--- src/rtl/komb_pkg.sv ---
// Shared definitions for the komb automaton: input symbol codes, state encodings
// and the default debounce length used by the input stage.
package komb_pkg;

    typedef logic [1:0] sym_t;

    localparam sym_t SYM_00  = 2'b00;
    localparam sym_t SYM_01  = 2'b01;
    localparam sym_t SYM_10  = 2'b10;
    localparam sym_t SYM_CLR = 2'b11;

    // Encodings shared by the komb next-state network and its state register.
    typedef enum logic [1:0] {
        ST_IDLE = 2'b00,
        ST_S1   = 2'b01,
        ST_S2   = 2'b10,
        ST_S3   = 2'b11
    } komb_state_t;

    localparam int DEB_CYCLES_DEFAULT = 16;

    // Highest-numbered press wins; the clear symbol beats everything.
    function automatic sym_t prio_sym(input logic [3:0] press);
        if (press[3])      return SYM_CLR;
        else if (press[2]) return SYM_10;
        else if (press[1]) return SYM_01;
        else               return SYM_00;
    endfunction

endpackage

--- src/rtl/komb_sym_input_btn_debounce.sv ---
// One push-button conditioner: two-flop synchroniser followed by a
// stability counter that only moves the debounced level after DEB_CYCLES quiet cycles.
module btn_debounce #(
    parameter int DEB_CYCLES = 16,
    parameter int CNT_W      = 20
) (
    input  logic clk,
    input  logic rst_n,
    input  logic btn,
    output logic db
);

    logic [1:0]       sync;
    logic [CNT_W-1:0] cnt;
    logic             sb;

    assign sb = sync[1];

    // NOTE: state registers use non-blocking assignments so every flop samples
    // pre-edge values; blocking here would collapse the synchroniser to one stage.
    always_ff @(posedge clk or negedge rst_n) begin
        if (!rst_n) begin
            sync <= '0;
            cnt  <= '0;
            db   <= 1'b0;
        end else begin
            sync <= {sync[0], btn};
            if (sb == db) begin
                cnt <= '0;
            end else if (cnt == CNT_W'(DEB_CYCLES - 1)) begin
                db  <= sb;
                cnt <= '0;
            end else begin
                cnt <= cnt + CNT_W'(1);
            end
        end
    end

endmodule

--- src/rtl/komb_sym_input.sv ---
// Input stage for komb: debounced button presses become 2-bit symbols, queued in
// a small FIFO and handed downstream over valid/ready, one symbol per press.
module komb_sym_input
    import komb_pkg::*;
#(
    parameter int DEB_CYCLES = DEB_CYCLES_DEFAULT,
    parameter int CNT_W      = 20,
    parameter int FIFO_DEPTH = 4,
    parameter int PTR_W      = 2
) (
    input  logic             clk,
    input  logic             rst_n,
    input  logic [3:0]       btn,
    input  logic             sym_ready,
    input  logic             ovf_clr,
    output logic             i1,
    output logic             i0,
    output logic             sym_valid,
    output logic [PTR_W:0]   fifo_level,
    output logic             overflow
);

    localparam logic [PTR_W-1:0] PTR_ONE = PTR_W'(1);
    localparam logic [PTR_W:0]   LVL_ONE = (PTR_W+1)'(1);
    localparam logic [PTR_W:0]   LVL_FULL = (PTR_W+1)'(FIFO_DEPTH);

    logic [3:0] db, db_d, press;

    for (genvar k = 0; k < 4; k++) begin : g_deb
        btn_debounce #(
            .DEB_CYCLES(DEB_CYCLES),
            .CNT_W     (CNT_W)
        ) u_deb (
            .clk  (clk),
            .rst_n(rst_n),
            .btn  (btn[k]),
            .db   (db[k])
        );
    end

    always_ff @(posedge clk or negedge rst_n) begin
        if (!rst_n) begin
            db_d  <= '0;
            press <= '0;
        end else begin
            db_d  <= db;
            press <= db & ~db_d;
        end
    end

    sym_t           mem [FIFO_DEPTH];
    logic [PTR_W-1:0] wr_ptr, rd_ptr;
    logic [PTR_W:0]   level;
    sym_t           push_sym, head;
    logic           push, clr, pop, full, accept, drop;

    // NOTE: every signal driven here gets a default first, so no path can
    // leave one unassigned and infer a latch.
    always_comb begin
        push     = |press;
        clr      = press[3];
        push_sym = prio_sym(press);
        full     = (level == LVL_FULL);
        pop      = sym_valid & sym_ready;
        accept   = push & (~full | pop);
        drop     = push & full & ~pop & ~clr;
    end

    // NOTE: the symbol storage is reset along with the pointers so the head
    // never shows stale data from before a reset.
    always_ff @(posedge clk or negedge rst_n) begin
        if (!rst_n) begin
            for (int i = 0; i < FIFO_DEPTH; i++) mem[i] <= SYM_00;
            wr_ptr   <= '0;
            rd_ptr   <= '0;
            level    <= '0;
            overflow <= 1'b0;
        end else begin
            if (clr) begin
                // Flush in place: the clear symbol becomes the only entry at the head.
                mem[rd_ptr] <= SYM_CLR;
                wr_ptr      <= rd_ptr + PTR_ONE;
                level       <= LVL_ONE;
            end else begin
                if (accept) begin
                    mem[wr_ptr] <= push_sym;
                    wr_ptr      <= wr_ptr + PTR_ONE;
                end
                if (pop) rd_ptr <= rd_ptr + PTR_ONE;
                case ({accept, pop})
                    2'b10:   level <= level + LVL_ONE;
                    2'b01:   level <= level - LVL_ONE;
                    default: level <= level;
                endcase
            end
            if (drop)         overflow <= 1'b1;
            else if (ovf_clr) overflow <= 1'b0;
        end
    end

    assign sym_valid  = (level != '0);
    assign head       = sym_valid ? mem[rd_ptr] : SYM_00;
    assign i1         = head[1];
    assign i0         = head[0];
    assign fifo_level = level;

endmodule
--- config.mk ---
export PLATFORM = asap7
export DESIGN_NAME = komb_sym_input
export DESIGN_NICKNAME = d
export VERILOG_FILES = /design/src/rtl/komb_pkg.sv /design/src/rtl/komb_sym_input_btn_debounce.sv /design/src/rtl/komb_sym_input.sv
export SDC_FILE = /design/constraint.sdc
export NUM_CORES = 1
export LEC_CHECK = 0
export BUFFER_PORTS_ARGS = -buffer_cell BUFx2_ASAP7_75t_R
export CAP_MARGIN = 5
export CORE_MARGIN = 2.5
export CORE_UTILIZATION = 56
export CORNER = TC
export CTS_CLUSTER_SIZE = 12
export DETAILED_ROUTE_END_ITERATION = 10
export GPL_ROUTABILITY_DRIVEN = 0
export GPL_TIMING_DRIVEN = 0
export PLACE_DENSITY = 0.9
export SETUP_SLACK_MARGIN = 50.0
export SLEW_MARGIN = 20
export SYNTH_ARGS = -nofsm -noshare
export SYNTH_HDL_FRONTEND = slang
export SYNTH_SLANG_ARGS = --single-unit
--- constraint.sdc ---
# times in ps, capacitances in fF
create_clock -name clk -period 318 [get_ports clk]
set_input_delay 31.8 -clock clk [delete_from_list [all_inputs] [get_ports clk]]
set_output_delay 31.8 -clock clk [all_outputs]
set_load 3 [all_outputs]
==> flow_summary.json, run 1 <==
{
  "outcome": "finished, final reports clean",
  "core_area_um2": 139,
  "min_path_type": "primary input to flop",
  "fin_nets": 749,
  "totalPowerFinal_mw": 1.02,
  "highest_layer": "M5",
  "io_pins": 15,
  "detail_route.wirelength.m2_um": 527,
  "layout_cell_share_with_drive_strength_beyond_1_pct": 29.9,
  "drt_drc_violations_left": 0,
  "layout.area.seq_um2": 44.0,
  "grt.total_usage_pct": 6.56,
  "grt_pass1_wl_um": 2530,
  "clkTransAtPathRegs_ps": 13,
  "static-leakage-power_nw": 85.6,
  "post_synth_num_cell_types": 29,
  "cts_buffers": 17,
  "path_delay_family": "simple AND/OR/NAND/NOR gates",
  "antenna_violating_nets_post_route": 0,
  "clock_tree.htree_level_count": 4,
  "synth.yosys.seq_area_share_pct": 54.1,
  "timing_worst_slew_pin_value_ps": 64.0,
  "clock_skew_ps": 5.66,
  "postSynthRegisterBits": 116,
  "post_synth.cell_area_avg_um2": 0.160,
  "setup_viol_count_final": 0,
  "synth.cell_area_um2": 81.3,
  "yosys_warnings": 1,
  "area_share_of_the_largest_cell_type_after_synthesis_pct": 54.1,
  "dr.first_iter.drc_count": 239,
  "route.detailed.vias_per_inst": 7.04,
  "clock_tree_from_tritoncts": "done",
  "timing.critical_path.slowest_stage_cell": "DFFASRHQNx1",
  "timing.final.max_slew_violations": 0,
  "cp_data_arrival_time_ps": 367,
  "worstSetupEndpointType": "flop",
  "criticalPathCategory": "flop to flop",
  "cell_pwr_density_nw_per_um2": 9780,
  "cts.root.buffer_cell": "BUFx4",
  "floorplan.initialDensity_pct": 58.4,
  "worstPathRequired_ps": 380,
  "overflow": 0,
  "maxcap_viol_count": 0,
  "area_growth_pct": 28.8,
  "numClockSinks": 116,
  "floorplan.die.width_um": 17.1,
  "crit_path_max_fanout": 7,
  "first_global_vias": 5389,
  "routed_wirelength_um": 1580,
  "fill_cells": 561,
  "path_cells": "OR5x1 > OR4x1 > BUFx6f > OR3x1 > XOR2x2 > AND2x2",
  "hold_viol": 0,
  "synth-compound-area-share_pct": 9.03,
  "hpwl_um": 947,
  "synthTopCellsByArea": "DFFASRHQNx1 (54%), AND3x1 (7.1%), NAND2x1 (6.2%)",
  "drt-pass1-iter-count": 4,
  "n_antenna_cell": 0,
  "core.rowCount": 43,
  "io_buffer_count": 13,
  "relSlewSlack_pct": 80.0,
  "final.min_clock_period_ps": 305,
  "grt_max_degree": 49,
  "cts-root-to-sink-buffers": 2,
  "rsz0062_at_grt": "yes",
  "die_h_um": 17.1,
  "layout.cells.most_common_list": "DFFASRHQNx1 (116), TIEHIx1 (116), AND3x1 (66)",
  "critPathMaxStageDelay_ps": 63,
  "detailroute.via_count": 5910,
  "path_buf_inv": 1,
  "synth-xor-area-share_pct": 3.55,
  "m3_length_um": 879,
  "async_reset_ff_share_pct": 100,
  "synth_comb_area_leader": "simple AND/OR/NAND/NOR gates",
  "min_period_over_period_pct": 95.8,
  "fmax_mhz": 3280,
  "m4_wl_um": 136,
  "clock_latency_ps": 83,
  "layout.core_utilization_pct": 75.3,
  "setup_tns_ps": 0,
  "dieArea_um2": 291,
  "post_synth_and_or_nand_nor_area_fraction_pct": 29.9,
  "synth_fa_ha_area_share_pct": 0,
  "synth_top_area_cell": "DFFASRHQNx1",
  "ys.flop_type": "DFFASRHQNx1",
  "worst_setup_path_start_kind": "flop",
  "drt-wirelength-per-cell_um": 1.88,
  "max-vdd-ir-drop_v": 0.00452,
  "postSynthCellCount": 508,
  "multiInputGateArea_um2": 34.8
}
==> registers in the layout (all words and copies together) (netlist names) <==
signal,flops
rd_ptr,2
fifo_level,3
g_deb.u_deb.db,4
mem,8
g_deb.u_deb.sync,8
overflow,1
g_deb.u_deb.cnt,80
db_d,4
wr_ptr,2
press,4
==> cell usage after synthesis, drive strengths merged (3+ instances only) <==
cell	count
DFFASRHQN	116
OAI21	20
OA211	9
OR2	15
AO21	5
AND3	66
NAND2	58
AND5	9
NOR2	4
OR5	9
AOI21	15
AND4	20
XOR2	15
NAND3	4
OR3	39
AND2	20
OR4	18
INV	27
XNOR2	3
OA21	6
BUF	21
==> cell type report <==
cell class	count	area share, %
sequential	116	42.0
multi-input combinational	343	33.3
timing repair buffer	99	9.24
clock buffer	31	5.21
tie	116	4.84
tap	86	2.39
buffer	21	1.93
inverter	27	1.14
==> worst paths after layout <==
check	start	end	slack, ps	depth (start not counted)
hold reg to reg	g_deb[3].u_deb.sync[0]$_DFF_PN0_	g_deb[3].u_deb.sync[1]$_DFF_PN0_	42	1
hold / removal	btn[0]	g_deb[0].u_deb.sync[0]$_DFF_PN0_	4	4
min in group asynchronous	rst_n	g_deb[0].u_deb.cnt[14]$_DFF_PN0_	6	4
max in group asynchronous	rst_n	g_deb[3].u_deb.cnt[11]$_DFF_PN0_	211	6
setup reg to reg	g_deb[3].u_deb.cnt[3]$_DFF_PN0_	g_deb[3].u_deb.cnt[19]$_DFF_PN0_	13	6
setup / recovery	g_deb[3].u_deb.cnt[3]$_DFF_PN0_	g_deb[3].u_deb.cnt[19]$_DFF_PN0_	13	6
==> through the flow <==
step	std cells	area (µm²)	setup WS (ps)	hold WS [ps]
global route	839	105	8.11	-0.467
CTS	823	103	6.98	0.0316
finish	839	105	13.4	3.89
floorplan	623	86.5	4.16	10.6
global placement	722	89.9	-7.73	37.3
detailed placement	725	91.1	-13.5	37.5
==> routing by layer <==
| metal | GRT usage [%] | up-vias |
|---|---|---|
| M2 | 14.1 | 3325 |
| M3 | 13.9 | 403 |
| M4 | 1.66 | 26 |
| M1 | - | 2156 |
| M7 | 0 | - |
| M5 | 2.07 | 0 |
| M6 | 0 | 0 |
==> where the power goes <==
group / internal [mW] / switching, mW
Combinational: 0.114 / 0.108
Sequential: 0.285 / 0.00935
Clock: 0.341 / 0.167
==> worst register-to-register path, delay by kind of cell, from the launching register on <==
family	cells	stage delay, ps
simple gates	4	164
xor+xnor	1	36
buf+inv	1	22
flops	1	63
==> logic make-up (layout without fill, tap and decap cells) <==
kind of cell	Yosys count	after routing
and+or+nand+nor	262	262
DFF	116	116
AOI/OAI and AO/OA	63	63
buffers and inverters	48	178
xor gates and xnor gates	18	18
other	1	116
==> what timing repair did <==
action                                 CTS  global route
setup endpoints to repair               56            49
gates resized for setup                 25             7
setup buffers                           46            16
hold buffers                            20             0
pin swaps                               25            20
endpoints found under the hold margin   52             0
cloned                                   1             0
No activity file was read; power rests on OpenSTA's default activity.
==> run 2, diff against run 1 <==
Settings changed: SETUP_SLACK_MARGIN 50.0 to default, SKIP_LAST_GASP from default to 1.
==> flow_summary.json, run 2 (synthesis results as in run 1) <==
{
  "outcome": "finished, final reports clean",
  "cts_buffers": 17,
  "clock_tree.htree_level_count": 4,
  "worst_setup_path_start_kind": "flop",
  "clock_skew_ps": 6.84,
  "numClockSinks": 116,
  "cts.root.buffer_cell": "BUFx4",
  "whs_ps": 6.62,
  "path_buf_inv": 0,
  "critPathMaxStageDelay_ps": 71,
  "floorplan.die.width_um": 17.1,
  "drt-wirelength-per-cell_um": 1.69,
  "worstPathRequired_ps": 380,
  "static-leakage-power_nw": 73.3,
  "min_period_over_period_pct": 98.4,
  "clock_tree_from_tritoncts": "done",
  "first_global_vias": 5123,
  "flip_flop_count_of_the_largest_register_after_layout": 80,
  "layout.cells.most_common_list": "DFFASRHQNx1 (116), TIEHIx1 (116), AND3x1 (66)",
  "maxcap_viol_count": 0,
  "postLayoutCellArea_um2": 99.5,
  "grt_max_degree": 41,
  "hold_depth": 3,
  "cts-root-to-sink-buffers": 2,
  "worstSetupEndpointType": "flop",
  "biggestRegsByFlops": "g_deb.u_deb.cnt x80, g_deb.u_deb.sync x8, mem x8",
  "clkTransAtPathRegs_ps": 15,
  "crit_path_max_fanout": 7,
  "layout_cell_share_with_drive_strength_beyond_1_pct": 25.9,
  "fmax_mhz": 3200,
  "setup_viol_count_final": 0,
  "area_growth_pct": 22.3,
  "core_area_um2": 139,
  "grt_pass1_wl_um": 2270,
  "relSlewSlack_pct": 44.3,
  "drt_drc_violations_left": 0,
  "final.min_clock_period_ps": 313,
  "fin_nets": 709,
  "antenna_violating_nets_post_route": 0,
  "dieArea_um2": 291,
  "timing.final.max_slew_violations": 0,
  "criticalPathCategory": "flop to flop",
  "max-vdd-ir-drop_v": 0.00504,
  "floorplan.initialDensity_pct": 58.4,
  "overflow": 0,
  "path_delay_family": "simple AND/OR/NAND/NOR gates",
  "layout.core_utilization_pct": 71.5,
  "hold_viol": 0,
  "drt-pass1-iter-count": 4,
  "hpwl_um": 921,
  "timing_worst_slew_pin_value_ps": 178,
  "routed_wirelength_um": 1350,
  "cp_data_arrival_time_ps": 375,
  "min_path_type": "primary input to flop",
  "path_cells": "OR5x1 > OR3x2 > OR4x1 > OAI21x1 > AND3x1",
  "core.rowCount": 43,
  "grt.total_usage_pct": 5.83,
  "worst-r2r-cell-count": 5,
  "detailroute.via_count": 5486,
  "io_buffer_count": 13,
  "clock_latency_ps": 84,
  "route.detailed.vias_per_inst": 6.86,
  "dr.first_iter.drc_count": 175,
  "place_area_um2": 90.6,
  "registers.top_by_ff_count": "g_deb.u_deb.cnt",
  "n_antenna_cell": 0,
  "cell_pwr_density_nw_per_um2": 9610,
  "timing.critical_path.depth": 5,
  "die_h_um": 17.1,
  "totalPowerFinal_mw": 0.956,
  "io_pins": 15,
  "timing.critical_path.slowest_stage_cell": "DFFASRHQNx1"
}
[run 2: cell types whose count changed in the layout (fill, tap and decap cells not counted), sizes merged]
| cell | delta |
|---|---|
| BUF | -48 |
| INV | +9 |
[run 2: where the power goes]
| part | switching (mW) | leakage, nW | internal (mW) | total (mW) |
|---|---|---|---|---|
| clock | 0.189 | 7.40 | 0.294 | 0.483 |
| combinational | 0.0974 | 48.4 | 0.0805 | 0.178 |
| sequential | 0.00971 | 17.5 | 0.285 | 0.295 |
| total | 0.296 | 73.3 | 0.659 | 0.956 |
[run 2: repair_timing]
item,4_1_cts,5_1_grt
hold buffers,23,0
resized for setup,3,3
endpoints found under the hold margin,45,0
setup buffers,5,16
pin swaps,2,5
setup endpoints to repair,9,10
[run 2: path summary, 6_finish.rpt]
path,from,slack (ps),to
setup / recovery,g_deb[2].u_deb.cnt[2]$_DFF_PN0_,5,g_deb[2].u_deb.cnt[19]$_DFF_PN0_
hold / removal,sym_ready,7,fifo_level[1]$_DFFE_PN0P_
setup reg to reg,g_deb[2].u_deb.cnt[2]$_DFF_PN0_,5,g_deb[2].u_deb.cnt[19]$_DFF_PN0_
hold reg to reg,g_deb[1].u_deb.sync[0]$_DFF_PN0_,43,g_deb[1].u_deb.sync[1]$_DFF_PN0_
max in group asynchronous,rst_n,216,g_deb[2].u_deb.cnt[9]$_DFF_PN0_
min in group asynchronous,rst_n,18,g_deb[1].u_deb.cnt[14]$_DFF_PN0_
[run 2: metrics by stage]
step                      setup TNS (ps)  setup WS (ps)  cells
after floorplan                        0           3.85    623
after global placement             -11.9          -6.20    722
after detailed placement           -24.1          -9.21    724
after CTS                              0          0.478    784
after global routing              -0.655         -0.655    800
final                                  0           5.06    800
[run 2: cell type report]
| class | count | area (µm²) |
|---|---|---|
| timing repair buffer | 59 | 5.25 |
| inverter | 27 | 1.20 |
| tie | 116 | 5.07 |
| sequential | 116 | 44.0 |
| multi-input combinational | 343 | 34.6 |
| clock inverter | 9 | 0.816 |
| buffer | 21 | 1.65 |
| tap | 86 | 2.51 |
| fill | 624 | 39.7 |
| clock buffer | 23 | 4.37 |
[run 2: worst reg2reg max path, delay by kind of cell, from the launching register on]
family | cells | stage delay, ps
AOI/OAI and AO/OA | 1 | 18
DFF | 1 | 71
and+or+nand+nor | 4 | 203
[run 2: metal layers]
metal  vias up  global-route usage, %  wire (µm)
M6           0                      0          0
M1        2077                      -          -
M5           0                   1.62         25
M3         319                   12.4        724
M2        3069                   12.3        484
M7           -                      0          0
M4          21                   1.96        113
==> run 3, diff against run 2 <==
Settings changed: CORE_UTILIZATION 56 to 60, CTS_CLUSTER_DIAMETER from default to 50, PLACE_DENSITY 0.9 to 0.91.
Clock period 318 ps to 340 ps, I/O delays scaled along.
==> flow_summary.json, run 3 (synthesis results as in run 1) <==
{
  "detailroute.via_count": 5468,
  "n_antenna_cell": 0,
  "power.share.clock_pct": 51.0,
  "layout.area.seq_um2": 44.0,
  "max-vdd-ir-drop_v": 0.00391,
  "relSlewSlack_pct": 73.2,
  "die_h_um": 16.6,
  "dieArea_um2": 277,
  "power_report.internal_total_mw": 0.631,
  "first_global_vias": 4992,
  "grt.total_usage_pct": 5.86,
  "worst-r2r-cell-count": 6,
  "worstPathRequired_ps": 402,
  "outcome": "finished, final reports clean",
  "setup.reg_to_reg.worst_slack_ps": 10,
  "dr.first_iter.drc_count": 214,
  "floorplan.initialDensity_pct": 62.1,
  "antenna_violating_nets_post_route": 0,
  "reg2reg_to": "g_deb[0].u_deb.cnt[15]$_DFF_PN0_",
  "registers.top_by_ff_count": "g_deb.u_deb.cnt",
  "fin_nets": 685,
  "layout.cells.most_common_list": "DFFASRHQNx1 (116), TIEHIx1 (116), AND3x1 (66)",
  "route.detailed.vias_per_inst": 7.09,
  "static-leakage-power_nw": 69.7,
  "clkTransAtPathRegs_ps": 14,
  "whs_endpoint": "g_deb[2].u_deb.sync[0]$_DFF_PN0_",
  "final.min_clock_period_ps": 330,
  "worst_hold_launch": "btn[2]",
  "layout.core_utilization_pct": 74.2,
  "crit_path_max_fanout": 10,
  "rsz0062_at_grt": "no",
  "clock_skew_ps": 4.97,
  "hpwl_um": 900,
  "drt_drc_violations_left": 0,
  "io_buffer_count": 13,
  "clock_tree_from_tritoncts": "done",
  "min_period_over_period_pct": 96.9,
  "cell_pwr_density_nw_per_um2": 9070,
  "min_path_type": "primary input to flop",
  "core_area_um2": 131,
  "multiInputGateArea_um2": 34.5,
  "hold_viol": 0,
  "power.share.combinational_pct": 17.4,
  "drt-pass1-iter-count": 4,
  "layout_cell_share_with_drive_strength_beyond_1_pct": 22.4,
  "io_pins": 15,
  "area_growth_pct": 19.6,
  "routed_wirelength_um": 1310,
  "power_switching_share_pct": 28.5,
  "floorplan.die.width_um": 16.6,
  "setup_tns_ps": 0,
  "criticalPathCategory": "flop to flop",
  "totalPowerFinal_mw": 0.882,
  "biggestRegsByFlops": "g_deb.u_deb.cnt x80, g_deb.u_deb.sync x8, mem x8",
  "clock_latency_ps": 83,
  "timing.final.max_slew_violations": 0,
  "flip_flop_count_of_the_largest_register_after_layout": 80,
  "clock_tree.htree_level_count": 4,
  "switchingPower_mw": 0.252,
  "grt_pass1_wl_um": 2240,
  "drt-wirelength-per-cell_um": 1.69,
  "cts_buffers": 17,
  "hold_depth": 4,
  "setup_viol_count_final": 0,
  "worstSetupEndpointType": "flop",
  "cts.root.buffer_cell": "BUFx4",
  "grt_max_degree": 51,
  "cp_data_arrival_time_ps": 392,
  "timing_worst_slew_pin_value_ps": 85.6,
  "numClockSinks": 116,
  "worst_r2r_startpoint": "g_deb[0].u_deb.cnt[1]$_DFF_PN0_",
  "fmax_mhz": 3030,
  "power.share.sequential_pct": 31.6,
  "overflow": 0,
  "maxcap_viol_count": 0,
  "core.rowCount": 42,
  "fill_cells": 555,
  "worst_setup_path_start_kind": "flop",
  "cts-root-to-sink-buffers": 2
}
-- run 3: cell count changes in the layout (fill, tap and decap cells not counted), moves of 2 or more --
cell	delta
INVx5	-2
INVx4	-4
BUFx8	+3
BUFx2	-3
BUFx3	-20
-- run 3: final cells by class --
type | count | area share [%]
timing repair buffer | 35 | 3.43
sequential | 116 | 45.2
multi-input combinational | 343 | 35.5
tie | 116 | 5.22
clock inverter | 2 | 0.150
clock buffer | 27 | 5.11
buffer | 21 | 1.68
tap | 84 | 2.52
inverter | 27 | 1.21
-- run 3: how the worst max path moves through the flow --
stage / startpoint / cells past startpoint / end / slack (ps)
2_1_floorplan: g_deb[0].u_deb.cnt[0]$_DFF_PN0_ / 6 / g_deb[0].u_deb.cnt[15]$_DFF_PN0_ / 19
3_3_place_gp: g_deb[0].u_deb.cnt[0]$_DFF_PN0_ / 6 / g_deb[0].u_deb.cnt[15]$_DFF_PN0_ / 6
3_5_place_dp: g_deb[0].u_deb.cnt[0]$_DFF_PN0_ / 6 / g_deb[0].u_deb.cnt[15]$_DFF_PN0_ / 5
4_1_cts: g_deb[0].u_deb.cnt[0]$_DFF_PN0_ / 6 / g_deb[0].u_deb.cnt[15]$_DFF_PN0_ / 1
5_1_grt: rd_ptr[1]$_DFFE_PN0P_ / 5 / i0 / 3
6_report: g_deb[0].u_deb.cnt[1]$_DFF_PN0_ / 6 / g_deb[0].u_deb.cnt[15]$_DFF_PN0_ / 10
-- run 3: metal layers --
layer	routed length (µm)	global-route usage, %	part of all wire [%]
M2	463	12.5	35
M7	0	0	0
M4	106	1.71	8.1
M6	0	0	0
M5	29	1.96	2.2
M3	705	12.3	54
-- run 3: critical path, stage by stage (launching register included) --
cell         delay (ps)
DFFASRHQNx1          73
OR5x1                64
OR5x1                58
BUFx6f               28
OR4x1                44
NAND2x1              12
OA211x2              28
-- run 3: timing repair --
action,in CTS,in global routing
endpoints found under the setup margin,0,4
hold buffers,18,0
gates resized for setup,0,1
hold endpoints to repair,25,0
setup buffers,0,2
-- run 3: power groups by stage --
stage               sequential (mW)  clock (mW)  combinational [mW]
finish                        0.279       0.450               0.153
global route                  0.280       0.468               0.162
CTS                           0.279       0.453               0.152
detailed placement            0.284           0               0.149
global placement              0.284           0               0.143
floorplan                     0.283           0               0.116
-- run 3: per-stage QoR --
| stage | instance area [µm²] | cells | worst slack, ps | hold WS [ps] |
|---|---|---|---|---|
| finish | 97.3 | 771 | 10.4 | 4.24 |
| global route | 97.3 | 771 | 2.53 | 0.730 |
| CTS | 97.1 | 769 | 1.02 | 1.21 |
| detailed placement | 90.7 | 722 | 5.14 | 39.5 |
| global placement | 89.8 | 720 | 6.09 | 39.5 |
| floorplan | 86.4 | 623 | 18.8 | 12.8 |
